**src/rtl/branch_cond_unit.sv**
```systemverilog
// Conditional-branch resolution unit: waits for in-flight flag writers, evaluates the
// condition code against zf/sf/of, and emits a one-cycle redirect for taken branches.
module branch_cond_unit #(
    parameter int ADDR_W = 16
) (
    input  logic              clk,
    input  logic              rst,
    input  logic              br_valid,
    input  logic [2:0]        br_cond,
    input  logic [ADDR_W-1:0] br_target,
    input  logic              flags_pending,
    input  logic              zf,
    input  logic              sf,
    input  logic              of,
    input  logic              pipe_flush,
    output logic              br_ready,
    output logic              stall,
    output logic              redirect_valid,
    output logic [ADDR_W-1:0] redirect_pc,
    output logic [15:0]       taken_cnt,
    output logic [15:0]       resolved_cnt
);

    typedef enum logic [1:0] {IDLE, WAIT, EVAL} state_t;

    state_t              state;
    state_t              state_next;
    logic [2:0]          cond_q;
    logic [ADDR_W-1:0]   target_q;
    logic                accept;
    logic                resolve;
    logic                lt;
    logic                taken;

    always_ff @(posedge clk or posedge rst) begin
        if (rst) state <= IDLE;
        else     state <= state_next;
    end

    always_comb begin
        state_next = state;
        if (pipe_flush) begin
            state_next = IDLE;
        end else begin
            case (state)
                IDLE:    if (br_valid) state_next = flags_pending ? WAIT : EVAL;
                WAIT:    if (!flags_pending) state_next = EVAL;
                EVAL:    state_next = IDLE;
                default: state_next = IDLE;
            endcase
        end
    end

    always_comb begin
        br_ready = (state == IDLE);
        stall    = (state != IDLE);
        accept   = br_valid & br_ready & ~pipe_flush;
        // A flush in the EVAL cycle discards the branch: no redirect, no count.
        resolve  = (state == EVAL) & ~pipe_flush;
        lt       = sf ^ of;
        case (cond_q)
            3'b000:  taken = 1'b1;
            3'b001:  taken = zf;
            3'b010:  taken = ~zf;
            3'b011:  taken = lt;
            3'b100:  taken = ~lt;
            3'b101:  taken = ~zf & ~lt;
            3'b110:  taken = zf | lt;
            default: taken = 1'b0;
        endcase
    end

    always_ff @(posedge clk or posedge rst) begin
        if (rst) begin
            cond_q         <= '0;
            target_q       <= '0;
            redirect_valid <= 1'b0;
            redirect_pc    <= '0;
            taken_cnt      <= '0;
            resolved_cnt   <= '0;
        end else begin
            if (accept) begin
                cond_q   <= br_cond;
                target_q <= br_target;
            end
            redirect_valid <= resolve & taken;
            if (resolve & taken) begin
                redirect_pc <= target_q;
            end
            if (resolve) begin
                resolved_cnt <= resolved_cnt + 16'd1;
                if (taken) taken_cnt <= taken_cnt + 16'd1;
            end
        end
    end

endmodule

```
**config.mk**
```make
export PLATFORM = asap7
export DESIGN_NAME = branch_cond_unit
export DESIGN_NICKNAME = d
export VERILOG_FILES = /design/src/rtl/branch_cond_unit.sv
export SDC_FILE = /design/constraint.sdc
export NUM_CORES = 1
export LEC_CHECK = 0
export ABC_AREA = 1
export BUFFER_PORTS_ARGS = -buffer_cell BUFx2_ASAP7_75t_R
export CELL_PAD_IN_SITES_DETAIL_PLACEMENT = 0
export CELL_PAD_IN_SITES_GLOBAL_PLACEMENT = 1
export CORE_ASPECT_RATIO = 0.5
export CORE_UTILIZATION = 41
export CORNER = BC
export CTS_CLUSTER_SIZE = 30
export DETAILED_ROUTE_END_ITERATION = 10
export GPL_TIMING_DRIVEN = 0
export PLACE_DENSITY_LB_ADDON = 0.15
export SLEW_MARGIN = 20
export SYNTH_ARGS = -nofsm -noshare
export SYNTH_HDL_FRONTEND = slang
export SYNTH_SLANG_ARGS = --single-unit
```
**constraint.sdc**
```tcl
# times in ps, capacitances in fF
create_clock -name clk -period 180 [get_ports clk]
set_input_delay 9 -clock clk [delete_from_list [all_inputs] [get_ports clk]]
set_output_delay 9 -clock clk [all_outputs]
set_load 0.5 [all_outputs]
```
==> results of run 1 <==
## layout make-up
cell class	instances	area (um^2)	share of cell area
Buffer	14	1.997	0.02551
Inverter	70	3.222	0.04115
Sequential cell	70	26.54	0.3389
Clock inverter	6	0.5540	0.007076
Tie cell	70	3.062	0.03911
Multi-Input combinational cell	223	26.04	0.3326
Clock buffer	10	0.9914	0.01266
Timing Repair Buffer	172	14.14	0.1806
Tap cell	60	1.750	0.02235
## layer usage
metal  global-route usage  share of wire  vias up
M7                      0              0        -
M6                      0              0        0
M4                0.02932          0.076       44
M1                      -              -     1602
M3                 0.1460           0.49      164
M5                0.01991          0.029        0
M2                 0.1668           0.40     2258
## worst max-delay path: stages, from the launching register on
cell and delay, ps:
DFFASRHQNx1_ASAP7_75t_R 56, BUFx6f_ASAP7_75t_R 20, OAI21x1_ASAP7_75t_R 10, NAND2x1_ASAP7_75t_R 12, BUFx6f_ASAP7_75t_R 15, AOI21x1_ASAP7_75t_R 18, BUFx6f_ASAP7_75t_R 22, OAI21x1_ASAP7_75t_R 10
OAI21x1_ASAP7_75t_R 7
## layout by cell type, fill, tap and decap left out, types with 13 or more instances in the layout
master and instances:
BUFx2_ASAP7_75t_R 144, OA21x2_ASAP7_75t_R 20, BUFx6f_ASAP7_75t_R 13, NAND2x1_ASAP7_75t_R 41, INVx1_ASAP7_75t_R 62, BUFx3_ASAP7_75t_R 23, TIEHIx1_ASAP7_75t_R 70, XOR2x2_ASAP7_75t_R 27
NOR2x1_ASAP7_75t_R 26, DFFASRHQNx1_ASAP7_75t_R 70, OAI21x1_ASAP7_75t_R 63
## logic make-up (layout without fill, tap and decap cells)
group | Yosys count | count (layout) | synth area share
xor gates and xnor gates | 29 | 29 | 0.08241
and+or+nand+nor | 101 | 101 | 0.1810
other | 1 | 70 | 0.0007726
DFF | 70 | 70 | 0.4687
AOI/OAI and AO/OA | 93 | 93 | 0.1859
buffers and inverters | 84 | 272 | 0.08112
## worst max-delay path by stage
stage / slack, ps / cells after the start / endpoint
2_1_floorplan: -7 / 9 / resolved_cnt[15]
3_5_place_dp: -23 / 7 / resolved_cnt[15]
5_1_grt: -21 / 9 / redirect_pc[15]
3_3_place_gp: -23 / 7 / resolved_cnt[15]
6_report: -12 / 8 / taken_cnt[8]
4_1_cts: -14 / 9 / redirect_pc[2]
## power by group
group | total [mW] | switching, mW | internal [mW]
clock | 0.391 | 0.242 | 0.150
combinational | 0.716 | 0.358 | 0.358
sequential | 0.717 | 0.0773 | 0.639
total | 1.82 | 0.677 | 1.15
## flip-flops by register name, summed over array words and instances, names as in the netlist
signal          count
redirect_valid      1
resolved_cnt       16
redirect_pc        16
state               2
cond_q              3
target_q           16
taken_cnt          16
## through the flow
step                total power [mW]  setup WS [ps]  cells
finish                         1.824         -11.95    695
global placement               1.340         -23.09    584
detailed placement             1.348         -23.38    586
global route                   1.896         -21.10    695
floorplan                      1.174         -7.412    447
CTS                            1.812         -14.39    688
## what timing repair did
item	CTS	global route
endpoints found under the hold margin	45	0
gates cloned	1	0
setup buffers	21	7
resized for setup	19	14
pin swaps	16	10
hold buffers	65	0
endpoints found under the setup margin	46	49
==> impl_metrics.yaml, run 1 <==
run_status:
  status: "complete, but fails checks"
  failing_checks: "setup timing"
clock_tree:
  clkSinkCount: 70
  clock_path_buffers: 2
  tritoncts_clock_tree: "built"
  clock_tree_root: "BUFx4_ASAP7_75t_R"
  path_clk_slew_ps: 20
  number_of_h_tree_levels: 3
  tritoncts.num_buffers: 9
  clock_latency_ps: 48
yosys:
  synth_warnings: 1
  seq_area_frac_synth: 0.4687
  post_synth_instance_area_um2: 56.61
  synth.cells.most_frequent: "70 x DFFASRHQNx1_ASAP7_75t_R, 66 x INVx1_ASAP7_75t_R, 63 x OAI21x1_ASAP7_75t_R"
  post_synth.cell_area_avg_um2: 0.1498
  ys_async_sr_fraction: 1.000
  yosys_register_bits: 70
  yosys.area.top_type_share: 0.4687
  ys.flop_type: "DFFASRHQNx1_ASAP7_75t_R"
  synth.largest_area_cell: "DFFASRHQNx1_ASAP7_75t_R"
  synth_cells: 378
  yosys.cell_count.top_type: "DFFASRHQNx1_ASAP7_75t_R"
  synth_top_cells_by_area: "DFFASRHQNx1_ASAP7_75t_R 47%, OAI21x1_ASAP7_75t_R 13%, XOR2x2_ASAP7_75t_R 7.6%"
  synth.distinct_cells: 27
sta:
  hold_ws_ps: 0.6613
  fmaxAchievable_mhz: 5210
  tightest_slew_ps: 85.05
  timing_max_transition_violations_final: 0
  timing.clock.skew_ps: 4.047
  totalNegativeSetupSlack_ps: -312.0
  period_share: 1.066
  min_period_ps: 192.0
  final_critical_path_setup_slack_ps: -11.95
  hold_viol: 0
  worst_slew_margin_relative_to_its_limit: 0.7342
  grt_setup_unrepaired: "yes"
  setup_violations: 35
detailed_routing:
  route.antenna.remaining_nets: 0
  totalWireLength_um: 1121
  drt_drc_violations_left: 0
  m2_length_um: 454
  drt-initial-drc-count: 61
  detailed_route_via_count: 4068
  post_drt_via_cell_ratio: 5.853
  m3_length_um: 548
  routedWlPerCell_um: 1.613
  routed-wl-m4_um: 85
  drt-pass1-iter-count: 2
setup_path:
  worstReg2RegStart: "cond_q[1]"
  setup.worst_path.start: "cond_q[1]"
  worst_setup_path_start_kind: "register"
  worst-endpoint-arrival_ps: 225
  setup.reg_to_reg.worst_slack_ps: -12
  crit_fanout: 10
  worst_setup_path_end_kind: "register"
  worst-setup-path-type: "register to register"
  worst_ep_required_time_ps: 213
  r2r-end: "taken_cnt[8]"
  worstRegToRegCells: 8
die:
  fp.dieH_um: 10.31
  ioPinCount: 78
  design.die.area_um2: 191.9
  core_um2: 134.3
  die_w_um: 18.62
  placement_rows: 30
  initial_utilization: 0.4216
pwr:
  power_density_nw_per_um2: 23300
  max-vdd-ir-drop_uv: 9273
  cellLeakagePower_nw: 43.86
final_layout:
  area_delta_synth_final_pct: 38.30
  n_antenna_cell: 0
  fin_nets: 657
  fillerInstances: 787
  proportion_of_layout_cells_with_a_drive_suffix_above_1: 0.4346
  finalInstanceArea_um2: 78.29
  final_util: 0.5831
placement:
  dp_hpwl_um: 792.1
  numPortBuffers: 77
  place_area_um2: 67.87
  routabilityCongestion: 0.5145
grt:
  globalRouteTotalUtil: 0.07400
  grt_pass1_wl_um: 1819
  grt_pass1_vias: 3931
  grt_max_degree: 26
  grt-ovfl-total: 0
hold_path:
  hold_path.class: "primary input to async pin"
run:
  timing.max_cap.violations: 0
Power figures use the tool's default switching activity.
==> run 2: changes to the inputs <==
--- a/config.mk
+++ b/config.mk
@@ -10,11 +10,13 @@
 export CELL_PAD_IN_SITES_DETAIL_PLACEMENT = 0
 export CELL_PAD_IN_SITES_GLOBAL_PLACEMENT = 1
 export CORE_ASPECT_RATIO = 0.5
-export CORE_UTILIZATION = 41
+export CORE_UTILIZATION = 42
 export CORNER = BC
+export CTS_BUF_LIST = BUFx2_ASAP7_75t_R BUFx4_ASAP7_75t_R BUFx8_ASAP7_75t_R
 export CTS_CLUSTER_SIZE = 30
 export DETAILED_ROUTE_END_ITERATION = 10
 export GPL_TIMING_DRIVEN = 0
+export MAX_ROUTING_LAYER = M5
 export PLACE_DENSITY_LB_ADDON = 0.15
 export SLEW_MARGIN = 20
 export SYNTH_ARGS = -nofsm -noshare
==> run 2 against run 1 <==
Against the previous run: the run still ends with setup timing unresolved; power is 0.63% higher; design area is 1.4% higher; global-route usage rose by 2.3 points; die area down 2.0%; cell count up 1.0%; sequential share of layout area shrank 0.45 points; critical path depth up 1.
==> impl_metrics.yaml, run 2 (same netlist as run 1, synthesis figures left out) <==
setup_path:
  worst-endpoint-arrival_ps: 221
  worst_setup_path_end_kind: "register"
  r2r-end: "taken_cnt[8]"
  worst_ep_required_time_ps: 212
  setup.reg_to_reg.worst_slack_ps: -8
  crit_fanout: 10
  worst-setup-path-type: "register to register"
  worstReg2RegStart: "cond_q[1]"
  worst_setup_path_start_kind: "register"
  worstRegToRegCells: 9
grt:
  grt_pass1_vias: 3917
  grt_max_degree: 30
  grt-ovfl-total: 0
  grt_pass1_wl_um: 1782
  global_route.usage.m2: 0.1692
  grt_util_m4: 0.02612
  globalRouteTotalUtil: 0.09713
  grt_util_m3: 0.1485
  gr-max-usage-layer: "M2"
detailed_routing:
  drt-initial-drc-count: 64
  m3_length_um: 527
  m2_length_um: 466
  post_drt_via_cell_ratio: 5.651
  route.antenna.remaining_nets: 0
  detailed_route_via_count: 3967
  drt_drc_violations_left: 0
  routedWlPerCell_um: 1.580
  totalWireLength_um: 1109
  routed-wl-m4_um: 69
  drt-pass1-iter-count: 4
die:
  initial_utilization: 0.4272
  placement_rows: 30
  ioPinCount: 78
  die_w_um: 18.42
  core_um2: 132.5
  fp.dieH_um: 10.21
  design.die.area_um2: 188.1
hold_path:
  worst_hold_path.endpoint: "redirect_valid"
  count_of_cells_along_the_worst_hold_path: 5
  hold_path.class: "primary input to register"
  min_from: "pipe_flush"
sta:
  hold_viol: 0
  timing.clock.skew_ps: 2.737
  min_period_ps: 188.4
  grt_setup_unrepaired: "yes"
  period_share: 1.047
  setup_violations: 35
  final_critical_path_setup_slack_ps: -8.420
  worst_slew_margin_relative_to_its_limit: 0.8506
  timing_max_transition_violations_final: 0
  tightest_slew_ps: 47.82
  fmaxAchievable_mhz: 5307
final_layout:
  finalInstanceArea_um2: 79.36
  n_antenna_cell: 0
  fillerInstances: 733
  fin_nets: 664
  most-common-layout-cells: "148 x BUFx2_ASAP7_75t_R, 70 x DFFASRHQNx1_ASAP7_75t_R, 70 x TIEHIx1_ASAP7_75t_R"
  proportion_of_layout_cells_with_a_drive_suffix_above_1: 0.4377
  final_util: 0.5988
  stdcell_count: 702
  area_delta_synth_final_pct: 40.18
  layout_commonest_cell: "BUFx2_ASAP7_75t_R"
placement:
  dp.cells: 586
  numPortBuffers: 77
  place_area_um2: 67.87
  routabilityCongestion: 0.5853
  dp_hpwl_um: 782.4
clock_tree:
  clock_tree_root: "BUFx4_ASAP7_75t_R"
  clock_latency_ps: 46
  tritoncts.num_buffers: 9
  path_clk_slew_ps: 17
  number_of_h_tree_levels: 3
  clock_path_buffers: 2
  clkSinkCount: 70
  tritoncts_clock_tree: "built"
run_status:
  status: "complete, but fails checks"
  failing_checks: "setup timing"
pwr:
  cellLeakagePower_nw: 44.81
  power_density_nw_per_um2: 23130
  max-vdd-ir-drop_uv: 9040
run:
  timing.max_cap.violations: 0
run 2: worst max-delay path by stage:
stage / start / to / slack, ps / cells after the start
global placement: resolved_cnt[0] / resolved_cnt[15] / -24 / 7
floorplan: state[0] / resolved_cnt[15] / -7 / 9
finish: cond_q[1] / taken_cnt[8] / -8 / 9
global route: cond_q[2] / redirect_pc[8] / -14 / 9
CTS: cond_q[1] / redirect_pc[8] / -10 / 8
detailed placement: resolved_cnt[0] / resolved_cnt[15] / -23 / 7
run 2: worst max-delay path: stages, from the launching register on:
cell	delay [ps]
DFFASRHQNx1_ASAP7_75t_R	55
BUFx6f_ASAP7_75t_R	20
OAI21x1_ASAP7_75t_R	9
NAND2x1_ASAP7_75t_R	12
BUFx6f_ASAP7_75t_R	15
AOI21x1_ASAP7_75t_R	9
BUFx6f_ASAP7_75t_R	18
BUFx12f_ASAP7_75t_R	16
OAI21x1_ASAP7_75t_R	9
OAI21x1_ASAP7_75t_R	7
run 2: metal layers:
metal,share of wire,vias up
M6,0,0
M7,0,-
M3,0.48,151
M2,0.42,2155
M1,-,1614
M5,0.040,0
M4,0.062,47
run 2: layout make-up:
class	instances	area [um^2]	area share
sequential	70	26.54	0.3344
multi-input combinational	223	26.05	0.3283
timing repair buffer	179	15.08	0.1900
inverter	70	3.208	0.04042
tie	70	3.062	0.03858
buffer	14	2.260	0.02848
tap	60	1.750	0.02205
clock buffer	12	1.137	0.01433
clock inverter	4	0.2770	0.003491
run 2: what timing repair did:
| action | CTS | global route |
|---|---|---|
| pin swaps | 8 | 13 |
| endpoints found under the hold margin | 39 | 0 |
| setup buffers | 20 | 9 |
| setup endpoints to repair | 46 | 49 |
| gates cloned | 1 | 3 |
| resized for setup | 20 | 23 |
| hold buffers | 67 | 0 |
run 2: per-stage QoR:
stage	power (mW)	hold slack [ps]	TNS (ps)	setup WS, ps
after floorplan	1.174	13.88	-89.04	-7.412
after global routing	1.905	1.765	-450.7	-13.94
final	1.836	2.205	-200.8	-8.420
after CTS	1.790	2.558	-242.0	-9.980
after global placement	1.340	25.33	-933.9	-23.51
after detailed placement	1.346	24.82	-568.4	-23.28
run 2: report_power, final:
group | total, mW | leakage [nW] | internal, mW | switching [mW]
Sequential | 0.714 | 7.89 | 0.640 | 0.0733
Clock | 0.358 | 0.995 | 0.150 | 0.208
Combinational | 0.764 | 35.9 | 0.397 | 0.367
==> run 3: changes to the inputs <==
==> constraint.sdc (replaced) <==
# times in ps, capacitances in fF
create_clock -name clk -period 156 [get_ports clk]
set_input_delay 7.8 -clock clk [delete_from_list [all_inputs] [get_ports clk]]
set_output_delay 7.8 -clock clk [all_outputs]
set_load 0.5 [all_outputs]
==> run 3 against run 2 <==
Against the previous run: the run still ends with setup timing unresolved; die area stayed put; count of clock-buffer cells in the layout is 2 lower; global-route usage is 0.45 points higher; setup slack worse by 28 ps; wire length is 3.2% higher; register-to-register slack worse by 28 ps; core utilization is 2.9 points higher; clock power is 32% higher; hold slack better by 3.6 ps; critical endpoint is now redirect_pc[7]; largest cell class is now multi-input gates; largest power group unchanged.
==> impl_metrics.yaml, run 3 (same netlist as run 1, synthesis figures left out) <==
run_status:
  status: "complete, but fails checks"
  failing_checks: "setup timing"
hold_path:
  count_of_cells_along_the_worst_hold_path: 4
  worst_hold_path.endpoint: "state[0]"
  hold_path.class: "primary input to register"
  min_from: "pipe_flush"
final_layout:
  proportion_of_layout_cells_with_a_drive_suffix_above_1: 0.4916
  fin_nets: 679
  stdcell_count: 717
  layout_commonest_cell: "BUFx2_ASAP7_75t_R"
  multiInputGateArea_um2: 27.45
  seq_area_um2: 26.54
  n_antenna_cell: 0
  most-common-layout-cells: "148 x BUFx2_ASAP7_75t_R, 70 x DFFASRHQNx1_ASAP7_75t_R, 70 x TIEHIx1_ASAP7_75t_R"
  area_delta_synth_final_pct: 47.03
  final_util: 0.6281
  fillerInstances: 742
placement:
  dp.cells: 586
  numPortBuffers: 77
  dp_hpwl_um: 792.8
  routabilityCongestion: 0.5725
pwr:
  tot_pwr_mw: 2.208
  max-vdd-ir-drop_uv: 9090
  power_density_nw_per_um2: 26530
  cellLeakagePower_nw: 50.14
grt:
  grt_max_degree: 34
  grt_pass1_wl_um: 1868
  grt_pass1_vias: 4082
  grt-ovfl-total: 0
  globalRouteTotalUtil: 0.1017
sta:
  setup_violations: 68
  totalNegativeSetupSlack_ps: -1574
  tightest_slew_ps: 51.67
  timing_max_transition_violations_final: 0
  period_share: 1.232
  timing.clock.skew_ps: 3.238
  hold_viol: 0
  fmaxAchievable_mhz: 5204
  min_period_ps: 192.2
  grt_setup_unrepaired: "yes"
  worst_slew_margin_relative_to_its_limit: 0.8385
  final_critical_path_setup_slack_ps: -36.16
die:
  die_w_um: 18.42
  design.die.area_um2: 188.1
  core_um2: 132.5
  ioPinCount: 78
  placement_rows: 30
  fp.dieH_um: 10.21
  initial_utilization: 0.4272
clock_tree:
  number_of_h_tree_levels: 3
  tritoncts_clock_tree: "built"
  clock_latency_ps: 48
  clock_tree_root: "BUFx4_ASAP7_75t_R"
  tritoncts.num_buffers: 9
  path_clk_slew_ps: 19
  clkSinkCount: 70
  clock_path_buffers: 2
setup_path:
  worst_setup_path_start_kind: "register"
  critical-path-top-delay-family: "buffers and inverters"
  critPathMaxStageDelay_ps: 56
  setup.reg_to_reg.worst_slack_ps: -36
  critical_path_buf_inv_count: 4
  worst_ep_required_time_ps: 190
  critPathSlowestCell: "DFFASRHQNx1_ASAP7_75t_R"
  critical-path-top-cell-by-count: "OAI21x1_ASAP7_75t_R"
  worst-setup-path-type: "register to register"
  critical_path.cell_chain: "BUFx3 -> NOR2x2 -> INVx2 -> OAI21x1 -> NOR2x1 -> AOI21x1 -> BUFx6f -> BUFx6f -> OAI21x1 -> OAI21x1"
  crit_fanout: 5
  worst-endpoint-arrival_ps: 226
  worst_setup_path_end_kind: "register"
  worstRegToRegCells: 10
  r2r-end: "redirect_pc[7]"
  worstReg2RegStart: "cond_q[2]"
detailed_routing:
  post_drt_via_cell_ratio: 5.713
  drt-pass1-iter-count: 3
  drt-initial-drc-count: 40
  route.antenna.remaining_nets: 0
  detailed_route_via_count: 4096
  totalWireLength_um: 1145
  drt_drc_violations_left: 0
  routedWlPerCell_um: 1.597
run:
  timing.max_cap.violations: 0
run 3: cell types whose count changed in the layout (fill, tap and decap cells not counted), sizes merged:
| cell | before | now |
|---|---|---|
| BUF | 205 | 218 |
| INV | 74 | 76 |
run 3: how the worst max path moves through the flow:
stage	from	slack, ps	depth (start not counted)	to
floorplan	cond_q[1]	-31	9	redirect_pc[0]
global placement	state[0]	-43	9	resolved_cnt[12]
detailed placement	state[0]	-44	9	resolved_cnt[12]
CTS	cond_q[2]	-35	9	redirect_pc[13]
global route	cond_q[2]	-43	10	redirect_pc[0]
finish	cond_q[2]	-36	10	redirect_pc[7]
run 3: worst register-to-register path, stage by stage, from the launching register on:
cell and delay, ps:
DFFASRHQNx1_ASAP7_75t_R 56, BUFx3_ASAP7_75t_R 22, NOR2x2_ASAP7_75t_R 9, INVx2_ASAP7_75t_R 6
OAI21x1_ASAP7_75t_R 10, NOR2x1_ASAP7_75t_R 10, AOI21x1_ASAP7_75t_R 16, BUFx6f_ASAP7_75t_R 18
BUFx6f_ASAP7_75t_R 15, OAI21x1_ASAP7_75t_R 11, OAI21x1_ASAP7_75t_R 7
run 3: what timing repair did:
action                                  in CTS  in global routing
endpoints found under the hold margin       58                  0
setup buffers                               36                  8
endpoints found under the setup margin      58                 70
cloned                                       3                  3
resized for setup                           43                 27
hold buffers                                67                  0
pin swaps                                   22                 13
run 3: where the power goes:
part | switching, mW | total [mW] | internal, mW
Clock | 0.279 | 0.471 | 0.192
Combinational | 0.438 | 0.907 | 0.469
Sequential | 0.0921 | 0.830 | 0.738
Total | 0.809 | 2.21 | 1.40
run 3: metrics by stage:
stage	cell area [um^2]	hold WS [ps]	setup slack [ps]
after CTS	80.95	2.728	-35.21
after global routing	83.24	4.156	-42.52
after floorplan	60.45	12.68	-30.74
after global placement	67.81	24.15	-43.16
final	83.24	5.838	-36.16
after detailed placement	68.47	16.79	-43.81
run 3: layout make-up:
type,instances,area share
Tap cell,60,0.02102
Tie cell,70,0.03678
Clock buffer,10,0.01314
Timing Repair Buffer,194,0.2058
Buffer,14,0.02890
Inverter,70,0.03924
Multi-Input combinational cell,223,0.3298
Clock inverter,6,0.006481
Sequential cell,70,0.3188
run 3: routing by layer:
layer	GRT usage	share of wire	wire (um)
M3	0.1578	0.48	550
M2	0.1734	0.40	459
M4	0.02920	0.081	93
M5	0.02142	0.037	42
M7	-	0	0
M6	-	0	0
